==> config.mk <==
export PLATFORM = asap7
export DESIGN_NAME = mips_multicycle_ctrl_flat
export DESIGN_NICKNAME = d
export VERILOG_FILES = /design/src/rtl/mips_multicycle_ctrl_if.sv /design/src/rtl/mips_multicycle_ctrl.sv /design/src/flat_wrapper.sv
export SDC_FILE = /design/constraint.sdc
export NUM_CORES = 1
export LEC_CHECK = 0
export BUFFER_PORTS_ARGS = -buffer_cell BUFx2_ASAP7_75t_R
export CORE_MARGIN = 1.5
export CORE_UTILIZATION = 40
export CORNER = BC
export CTS_CLUSTER_SIZE = 40
export DETAILED_ROUTE_END_ITERATION = 6
export PLACE_DENSITY_LB_ADDON = 0.2
export SLEW_MARGIN = 5
export SYNTH_ARGS = -nofsm -noshare
export SYNTH_HDL_FRONTEND = slang
export SYNTH_SLANG_ARGS = --single-unit
==> constraint.sdc <==
# times in ps, capacitances in fF
create_clock -name clk -period 320 [get_ports clk]
set_input_delay 32 -clock clk [delete_from_list [all_inputs] [get_ports clk]]
set_output_delay 32 -clock clk [all_outputs]
set_load 2 [all_outputs]
==> src/rtl/mips_multicycle_ctrl_if.sv <==
// Control/status bundle between the multicycle MIPS controller (master) and its datapath (slave).
interface mips_multicycle_ctrl_if;
    logic [5:0] op;
    logic [5:0] funct;
    logic       zero;
    logic       memready;
    logic       pcwrite;
    logic       irwrite;
    logic       memwrite;
    logic       iord;
    logic       regwrite;
    logic       regdst;
    logic       memtoreg;
    logic       alusrca;
    logic [1:0] alusrcb;
    logic [1:0] pcsrc;
    logic [2:0] alucontrol;
    logic [1:0] immext;
    logic       jal;
    logic       instret;
    logic       illegal;
    logic       buserr;

    modport master (
        input  op, funct, zero, memready,
        output pcwrite, irwrite, memwrite, iord, regwrite, regdst, memtoreg,
               alusrca, alusrcb, pcsrc, alucontrol, immext, jal, instret, illegal, buserr
    );

    modport slave (
        output op, funct, zero, memready,
        input  pcwrite, irwrite, memwrite, iord, regwrite, regdst, memtoreg,
               alusrca, alusrcb, pcsrc, alucontrol, immext, jal, instret, illegal, buserr
    );
endinterface

==> src/rtl/mips_multicycle_ctrl.sv <==
// Moore-style sequencer for a multicycle MIPS datapath with memory-ready stall and timeout.
// Optional JAL support is enabled by defining MIPS_CTRL_JAL_EN.
//
// state    | meaning
// FETCH    | read instruction at PC, PC+4 into PC on memready
// DECODE   | branch target into ALUOut, dispatch on opcode
// MEMADR   | compute lw/sw effective address
// MEMRD    | load data read, wait for memready
// MEMWB    | write load data to rt
// MEMWR    | store data write, wait for memready
// RTYPE_EX | R-type ALU operation
// ALU_WB   | write ALU result to rd
// BRANCH   | beq compare, conditional PC load from ALUOut
// IMM_EX   | addi/andi/ori ALU operation
// IMM_WB   | write ALU result to rt
// JUMP     | PC <- jump target
// JAL      | PC <- jump target, $31 <- PC
// HALT     | memory timeout, wait for reset
module mips_multicycle_ctrl #(
    parameter int TIMEOUT = 255,
    parameter int CNT_W   = 8
) (
    input logic clk,
    input logic reset,
    mips_multicycle_ctrl_if.master bus
);
    localparam logic [5:0] OP_RTYPE = 6'b000000;
    localparam logic [5:0] OP_LW    = 6'b100011;
    localparam logic [5:0] OP_SW    = 6'b101011;
    localparam logic [5:0] OP_BEQ   = 6'b000100;
    localparam logic [5:0] OP_ADDI  = 6'b001000;
    localparam logic [5:0] OP_ANDI  = 6'b001100;
    localparam logic [5:0] OP_ORI   = 6'b001101;
    localparam logic [5:0] OP_J     = 6'b000010;
    localparam logic [5:0] OP_JAL   = 6'b000011;

    typedef enum logic [3:0] {
        FETCH, DECODE, MEMADR, MEMRD, MEMWB, MEMWR, RTYPE_EX,
        ALU_WB, BRANCH, IMM_EX, IMM_WB, JUMP, JAL, HALT
    } state_t;

    state_t           state;
    logic [CNT_W-1:0] wait_cnt;
    logic             timeout_hit;
    logic             jal_en;
    logic             op_known;
    logic             rtype_ok;
    logic [2:0]       rtype_alu;

`ifdef MIPS_CTRL_JAL_EN
    assign jal_en = 1'b1;
`else
    assign jal_en = 1'b0;
`endif

    // The increment that would land on TIMEOUT diverts to HALT instead.
    assign timeout_hit = (TIMEOUT != 0) && (wait_cnt == CNT_W'(TIMEOUT - 1));

    always_comb begin
        op_known = 1'b0;
        case (bus.op)
            OP_LW, OP_SW, OP_RTYPE, OP_BEQ,
            OP_ADDI, OP_ANDI, OP_ORI, OP_J: op_known = 1'b1;
            OP_JAL:                         op_known = jal_en;
            default:                        op_known = 1'b0;
        endcase
    end

    always_comb begin
        rtype_ok  = 1'b1;
        rtype_alu = 3'b000;
        case (bus.funct)
            6'b100000: rtype_alu = 3'b010;
            6'b100010: rtype_alu = 3'b110;
            6'b100100: rtype_alu = 3'b000;
            6'b100101: rtype_alu = 3'b001;
            6'b101010: rtype_alu = 3'b111;
            default:   rtype_ok  = 1'b0;
        endcase
    end

    always_ff @(posedge clk or negedge reset) begin
        if (!reset) begin
            state    <= FETCH;
            wait_cnt <= '0;
        end else begin
            wait_cnt <= '0;
            case (state)
                FETCH: begin
                    if (bus.memready)     state <= DECODE;
                    else if (timeout_hit) state <= HALT;
                    else                  wait_cnt <= wait_cnt + CNT_W'(1);
                end
                MEMRD: begin
                    if (bus.memready)     state <= MEMWB;
                    else if (timeout_hit) state <= HALT;
                    else                  wait_cnt <= wait_cnt + CNT_W'(1);
                end
                MEMWR: begin
                    if (bus.memready)     state <= FETCH;
                    else if (timeout_hit) state <= HALT;
                    else                  wait_cnt <= wait_cnt + CNT_W'(1);
                end
                DECODE: begin
                    if (!op_known) state <= FETCH;
                    else begin
                        case (bus.op)
                            OP_LW, OP_SW:              state <= MEMADR;
                            OP_RTYPE:                  state <= RTYPE_EX;
                            OP_BEQ:                    state <= BRANCH;
                            OP_ADDI, OP_ANDI, OP_ORI:  state <= IMM_EX;
                            OP_J:                      state <= JUMP;
                            OP_JAL:                    state <= JAL;
                            default:                   state <= FETCH;
                        endcase
                    end
                end
                MEMADR:   state <= (bus.op == OP_LW) ? MEMRD : MEMWR;
                RTYPE_EX: state <= rtype_ok ? ALU_WB : FETCH;
                IMM_EX:   state <= IMM_WB;
                HALT:     state <= HALT;
                default:  state <= FETCH;
            endcase
        end
    end

    // Outputs decode from state and are forced low while reset is held, so
    // an in-flight memwrite drops as soon as reset asserts.
    always_comb begin
        bus.pcwrite    = 1'b0;
        bus.irwrite    = 1'b0;
        bus.memwrite   = 1'b0;
        bus.iord       = 1'b0;
        bus.regwrite   = 1'b0;
        bus.regdst     = 1'b0;
        bus.memtoreg   = 1'b0;
        bus.alusrca    = 1'b0;
        bus.alusrcb    = 2'b00;
        bus.pcsrc      = 2'b00;
        bus.alucontrol = 3'b000;
        bus.immext     = 2'b00;
        bus.jal        = 1'b0;
        bus.instret    = 1'b0;
        bus.illegal    = 1'b0;
        bus.buserr     = 1'b0;
        if (reset) begin
            case (state)
                FETCH: begin
                    bus.alusrcb    = 2'b01;
                    bus.alucontrol = 3'b010;
                    bus.irwrite    = bus.memready;
                    bus.pcwrite    = bus.memready;
                end
                DECODE: begin
                    bus.alusrcb    = 2'b11;
                    bus.alucontrol = 3'b010;
                    bus.illegal    = !op_known;
                end
                MEMADR: begin
                    bus.alusrca    = 1'b1;
                    bus.alusrcb    = 2'b10;
                    bus.alucontrol = 3'b010;
                end
                MEMRD: bus.iord = 1'b1;
                MEMWB: begin
                    bus.memtoreg = 1'b1;
                    bus.regwrite = 1'b1;
                    bus.instret  = 1'b1;
                end
                MEMWR: begin
                    bus.iord     = 1'b1;
                    bus.memwrite = 1'b1;
                    bus.instret  = bus.memready;
                end
                RTYPE_EX: begin
                    bus.alusrca    = 1'b1;
                    bus.alucontrol = rtype_alu;
                    bus.illegal    = !rtype_ok;
                end
                ALU_WB: begin
                    bus.regdst   = 1'b1;
                    bus.regwrite = 1'b1;
                    bus.instret  = 1'b1;
                end
                BRANCH: begin
                    bus.alusrca    = 1'b1;
                    bus.alucontrol = 3'b110;
                    bus.pcsrc      = 2'b01;
                    bus.pcwrite    = bus.zero;
                    bus.instret    = 1'b1;
                end
                IMM_EX: begin
                    bus.alusrca = 1'b1;
                    bus.alusrcb = 2'b10;
                    case (bus.op)
                        OP_ANDI: begin bus.alucontrol = 3'b000; bus.immext = 2'b01; end
                        OP_ORI:  begin bus.alucontrol = 3'b001; bus.immext = 2'b01; end
                        default: begin bus.alucontrol = 3'b010; bus.immext = 2'b00; end
                    endcase
                end
                IMM_WB: begin
                    bus.regwrite = 1'b1;
                    bus.instret  = 1'b1;
                end
                JUMP: begin
                    bus.pcsrc   = 2'b10;
                    bus.pcwrite = 1'b1;
                    bus.instret = 1'b1;
                end
                JAL: begin
                    bus.jal      = jal_en;
                    bus.regwrite = jal_en;
                    bus.pcsrc    = jal_en ? 2'b10 : 2'b00;
                    bus.pcwrite  = jal_en;
                    bus.instret  = jal_en;
                end
                HALT:    bus.buserr = 1'b1;
                default: bus.buserr = 1'b0;
            endcase
        end
    end
endmodule

==> src/flat_wrapper.sv <==
// flat-port wrapper written by rule: the top's interface ports become plain ports
module mips_multicycle_ctrl_flat 
#(
    parameter int TIMEOUT = 255,
    parameter int CNT_W   = 8
)
  (clk, reset, bus_op, bus_funct, bus_zero, bus_memready, bus_pcwrite, bus_irwrite, bus_memwrite, bus_iord, bus_regwrite, bus_regdst, bus_memtoreg, bus_alusrca, bus_alusrcb, bus_pcsrc, bus_alucontrol, bus_immext, bus_jal, bus_instret, bus_illegal, bus_buserr);
  mips_multicycle_ctrl_if bus_i ();
  input logic clk;
  input logic reset;
  input wire logic [$bits(bus_i.op)-1:0] bus_op;
  input wire logic [$bits(bus_i.funct)-1:0] bus_funct;
  input wire logic [$bits(bus_i.zero)-1:0] bus_zero;
  input wire logic [$bits(bus_i.memready)-1:0] bus_memready;
  output wire logic [$bits(bus_i.pcwrite)-1:0] bus_pcwrite;
  output wire logic [$bits(bus_i.irwrite)-1:0] bus_irwrite;
  output wire logic [$bits(bus_i.memwrite)-1:0] bus_memwrite;
  output wire logic [$bits(bus_i.iord)-1:0] bus_iord;
  output wire logic [$bits(bus_i.regwrite)-1:0] bus_regwrite;
  output wire logic [$bits(bus_i.regdst)-1:0] bus_regdst;
  output wire logic [$bits(bus_i.memtoreg)-1:0] bus_memtoreg;
  output wire logic [$bits(bus_i.alusrca)-1:0] bus_alusrca;
  output wire logic [$bits(bus_i.alusrcb)-1:0] bus_alusrcb;
  output wire logic [$bits(bus_i.pcsrc)-1:0] bus_pcsrc;
  output wire logic [$bits(bus_i.alucontrol)-1:0] bus_alucontrol;
  output wire logic [$bits(bus_i.immext)-1:0] bus_immext;
  output wire logic [$bits(bus_i.jal)-1:0] bus_jal;
  output wire logic [$bits(bus_i.instret)-1:0] bus_instret;
  output wire logic [$bits(bus_i.illegal)-1:0] bus_illegal;
  output wire logic [$bits(bus_i.buserr)-1:0] bus_buserr;
  assign bus_i.op = bus_op;
  assign bus_i.funct = bus_funct;
  assign bus_i.zero = bus_zero;
  assign bus_i.memready = bus_memready;
  assign bus_pcwrite = bus_i.pcwrite;
  assign bus_irwrite = bus_i.irwrite;
  assign bus_memwrite = bus_i.memwrite;
  assign bus_iord = bus_i.iord;
  assign bus_regwrite = bus_i.regwrite;
  assign bus_regdst = bus_i.regdst;
  assign bus_memtoreg = bus_i.memtoreg;
  assign bus_alusrca = bus_i.alusrca;
  assign bus_alusrcb = bus_i.alusrcb;
  assign bus_pcsrc = bus_i.pcsrc;
  assign bus_alucontrol = bus_i.alucontrol;
  assign bus_immext = bus_i.immext;
  assign bus_jal = bus_i.jal;
  assign bus_instret = bus_i.instret;
  assign bus_illegal = bus_i.illegal;
  assign bus_buserr = bus_i.buserr;
  mips_multicycle_ctrl #(.TIMEOUT(TIMEOUT), .CNT_W(CNT_W)) u_core (.clk(clk), .reset(reset), .bus(bus_i));
endmodule
Word level (Yosys, flattened, before mapping)

Index checks and enable logic that the tools add are counted.

Register bits after elaboration: 12
Input bits: 16
Output and inout bits: 21
Logic and storage cells: 92

Add/sub/neg operators: 1
Equality and inequality tests: 26
Mux-type cells: 47
Reduce and logical (&&, ||, !) cells: 16

Operators with widths:

| cell                  | count |
|---|---|
| $eq A6 B6 Y1 const B  | 7 |
| $pmux W4 S8           | 1 |
| $mux W8               | 3 |
| $pmux W3 S4           | 2 |
| $pmux W4 S6           | 1 |
| $mux W1               | 22 |
| $eq A4 B4 Y1 const B  | 5 |
| $mux W4               | 5 |
| $eq A6 B4 Y1 const B  | 3 |
| $eq A4 B3 Y1 const B  | 4 |
| $eq A6 B2 Y1 const B  | 2 |
| $reduce_or A3 Y1      | 4 |
| $reduce_or A5 Y1      | 2 |
| $mux W3               | 3 |
| $add A8 B1 Y8 const B | 1 |
| $eq A4 B2 Y1 const B  | 2 |
| $eq A8 B8 Y1 const B  | 1 |
| $mux W2               | 4 |
| $pmux W2 S2           | 2 |
| $reduce_or A2 Y1      | 4 |
| $reduce_or A8 Y1      | 1 |
| $eq A6 B3 Y1 const B  | 1 |
| $logic_not A6 Y1      | 1 |
| $pmux W2 S3           | 1 |
| other kinds (6)       | 8 |

Depth between registers and ports, before layout

Word-level depth: 6
Depth in mapped cells: 7
Depth with buffers taken out: 5

Least setup slack after synthesis

No wires, ideal clock.

Path type: register to register
Start point: register u_core.wait_cnt[1]
End point: register u_core.state[1]
Library setup time: 6.0 ps
Data arrival time: 203.6 ps
Required time: 314.0 ps
Setup slack: 110.4 ps
Cell stages (with the launch flop): 7
Path buffers: 1
Clock period less this slack: 209.6 ps
Cell sequence: DFFASRHQNx1 > OR4x1 > OR5x1 > OA211x2 > BUFx6f > AND2x4 > OR4x1

Word-level cells in the longest chain between the ends: 4
Elaborated cells on any way between the ends: 6
Classes of those cells: eq/ne (1); mux (5)

Ends and longest elaborated chain:

| item                              | line                        | text |
|---|---|---|
| start, declared                   | mips_multicycle_ctrl.sv:43  | `logic [CNT_W-1:0] wait_cnt;` |
| start signal, assigned            | mips_multicycle_ctrl.sv:92  | `else wait_cnt <= wait_cnt + CNT_W'(1);` |
| start signal, assigned            | mips_multicycle_ctrl.sv:97  | `else wait_cnt <= wait_cnt + CNT_W'(1);` |
| start signal, assigned            | mips_multicycle_ctrl.sv:102 | `else wait_cnt <= wait_cnt + CNT_W'(1);` |
| $eq A8 B8 Y1 (*)                  | mips_multicycle_ctrl.sv:57  | `assign timeout_hit = (TIMEOUT != 0) && (wait_cnt == CNT_W'(TIMEOUT - 1));` |
| $mux W4 (*)                       | --                          |  |
| $mux W4, on equally long branches | --                          |  |
| $pmux W4 S8 (*)                   | --                          |  |
| end signal, assigned              | mips_multicycle_ctrl.sv:118 | `MEMADR: state <= (bus.op == OP_LW) ? MEMRD : MEMWR;` |
| end signal, assigned              | mips_multicycle_ctrl.sv:119 | `RTYPE_EX: state <= rtype_ok ? ALU_WB : FETCH;` |
| end, declared                     | mips_multicycle_ctrl.sv:42  | `state_t state;` |

Every way passes the cells marked *; elsewhere a longest branch is shown, timed or not.

Final worst setup path

Start point: register u_core.state[1]
End point: output port bus_alucontrol[1]

Word-level cells in the longest chain between the ends: 4
Elaborated cells on any way between the ends: 9
Classes of those cells: eq/ne (5); mux (2); reduce/logical (2)

Ends and longest elaborated chain:

| item                                       | line                        | text |
|---|---|---|
| $eq A4 B2 Y1, or another cell as far along | mips_multicycle_ctrl.sv:147 | `case (state)` |
| $reduce_or A3 Y1 (no line)                 | --                          |  |
| $pmux W3 S4 (*)                            | mips_multicycle_ctrl.sv:147 |  |
| $mux W3 (*)                                | mips_multicycle_ctrl.sv:146 | `if (reset) begin` |
| end, declared                              | flat_wrapper.sv:25          | `output wire logic [$bits(bus_i.alucontrol)-1:0] bus_alucontrol;` |

Marks and branches as above.

==> run metrics <==
CP endpoint kind output pin; Max-cap violations 0; DRT iter0 DRCs 26; r2r endpoint u_core.state[2]$_DFF_PN0_; status complete, no violations; unrepaired setup endpoints after global routing false; GPL Wtd Cong approximately 0.51; Fin. Hold Viols 0; Max Fclk ~3.8 GHz; TritonCTS Buffers 3; Synth area leaders DFFASRHQNx1 (23%), AND3x1 (8.5%), AND2x2 (7.6%); Required @ worst endpoint 288 ps; wl on M2 roughly 180 um; FP Rows 25; R2R cell count 4; clk sinks 12; ys async rst share 100%; DIE HEIGHT roughly 10 um; die width 9.99 um; Worst path slowest cell DFFASRHQNx1; highest metal used M5; CTS tree built; Post-CTS Setup Bufs 0; I/O Pins 37; Vias/cell between 6 and 7; fin util 49.9%; slack of the critical path approximately 54 ps; ys flop type DFFASRHQNx1; CTS resizes 0; Final Skew approximately 1.9 ps; global-route wire length before repair 707 um; HPWL Detailed roughly 350 um; synthesis-stage register bit count 12; ANT cells 0; Total GRT Usage between 5 and 6%; final WL ~430 um; setup TNS 0 ps; share of layout cells above drive strength 1 about two fifths; H-tree levels 1; Pre-antenna DRT Iters 2; fin crit period between 200 and 300 ps; CP cell instances BUFx3, INVx1, AND4x1, AND4x1, AO21x1, OA31x2, BUFx2; dominant cell type by area after synthesis DFFASRHQNx1; Max FO, Critical Path 15; max-slew violations 0; ANT nets after route 0; DR vias roughly 1700; r2r setup slk between 80 and 90 ps; area occupied by multi-input gates about 13 um^2; core area 47.0 um^2; die area 99.8 um^2; hold_buf cts 0; crit-path max cell delay around 40 ps; Setup CP Type reg2out; synth unique cells 33; filler instances 271; nets@finish roughly 220; clock-pin slew on the worst setup and hold paths around 17 ps; Worst-Margin Slew approximately 89 ps; routed length on M4 about 36 um; maximum VDD drop 0.00271 V; sequential element share of the synthesized area about a quarter; Layout area overhead 20.2%; maximum root-to-sink buffer count 2; Worst Setup SP u_core.state[1]$_DFF_PN0_; start of the worst register-to-register path u_core.state[3]$_DFF_PN0_; Yosys top cell area share between 20% and 30%; routed length per instance around 1.7 um; largest net degree at the start of global routing 31; CP Launch Type flip-flop; most frequently used cell type in the post-synthesis netlist AND3x1; WP data arrival around 230 ps; vias in the first global route ~1500; most frequent CP cell AND4x1; relative slew slack approximately 70%; Place WS about 90 ps; fin crit share ~83%; clock latency on the worst-skew pair 30 ps; final cell count without fillers between 200 and 300; remaining global-route overflow 0; Clock Root Buffer BUFx2; M3 wire length approximately 210 um; Netlist Area Pre-Place 19.5 um^2; Hold/Removal Path Class in2async; Leakage about 13 nW; Final setup viols 0; number of I/O port buffers 34; DRC viols 0; P per Cell Area approximately 15000 nW/um^2; top cells by count, synth AND3x1 (19), AND2x2 (17), BUFx2 (13); Hold Slack 11.5 ps; syn avg cell area roughly 0.12 um^2; Initial Util 41.6%; Syn Inst Count ~170; placed cells between 200 and 300; Reg area about 4.5 um^2; yosys warns 1
==> critical path, delay by kind of cell (launching register included) <==
family                 cells  cell delay (ps)
flip-flops                 1               40
buffers and inverters      3               63
AO/OA/AOI/OAI              2               37
AND/OR/NAND/NOR            2               61
==> final cells by class <==
class / instances / area share [%]
Clock buffer: 4 / 1.68
Tie cell: 14 / 2.61
Tap cell: 50 / 6.21
Sequential cell: 12 / 19.4
Multi-Input combinational cell: 129 / 56.6
Inverter: 12 / 2.24
Timing Repair Buffer: 36 / 11.3
==> cells in the final DEF (no fill, tap or decap), types with 5 or more instances in the layout <==
master	n
NAND2x1	9
OR4x1	6
OA21x2	8
TIEHIx1	12
OA211x2	5
AND2x2	17
AND3x1	19
INVx1	12
AND4x1	10
NOR2x1	7
DFFASRHQNx1	12
OR3x1	8
BUFx2	37
AO21x1	8
==> through the flow <==
stage	instance area [um^2]	power (mW)
2_1_floorplan	20.1	0.282
3_3_place_gp	23.1	0.312
3_5_place_dp	23.1	0.314
4_1_cts	23.5	0.359
5_1_grt	23.5	0.372
6_report	23.5	0.358
==> layer usage <==
| layer | vias to the layer above | track usage, % |
|---|---|---|
| M1 | 669 | - |
| M2 | 929 | 12.3 |
| M3 | 83 | 10.6 |
| M4 | 21 | 1.71 |
| M5 | 0 | 1.01 |
| M6 | 0 | 0 |
| M7 | - | 0 |
==> kinds of logic after synthesis <==
| group | after synthesis | share of synthesized area (%) |
|---|---|---|
| XOR/XNOR | 4 | 3.28 |
| AND/OR/NAND/NOR | 87 | 41.8 |
| adder cells (fa/ha/maj) | 1 | 0.672 |
| other | 2 | 0.448 |
| flip-flops | 12 | 23.3 |
| AO/OA/AOI/OAI | 37 | 22.2 |
| buffers and inverters | 26 | 8.28 |
==> report_power, final <==
| group | leakage (nW) | internal, mW | switching [mW] | total (mW) |
|---|---|---|---|---|
| sequential | 1.23 | 0.0553 | 0.0274 | 0.0826 |
| clock | 0.283 | 0.0266 | 0.0188 | 0.0453 |
| combinational | 11.8 | 0.112 | 0.117 | 0.230 |
| total | 13.3 | 0.194 | 0.163 | 0.358 |
==> worst max path at each step <==
stage | endpoint | slack (ps) | depth (start not counted)
global placement | bus_alucontrol[1] | 93 | 7
CTS | bus_alucontrol[1] | 55 | 7
finish | bus_alucontrol[1] | 54 | 7
detailed placement | bus_alucontrol[1] | 90 | 7
floorplan | u_core.state[1]$_DFF_PN0_ | 110 | 6
global route | bus_alucontrol[1] | 47 | 7
==> flip-flops by register name, indices dropped and copies added, names as in the netlist <==
register / flops
u_core.wait_cnt: 8
u_core.state: 4
(Power assumes the default switching activity.)
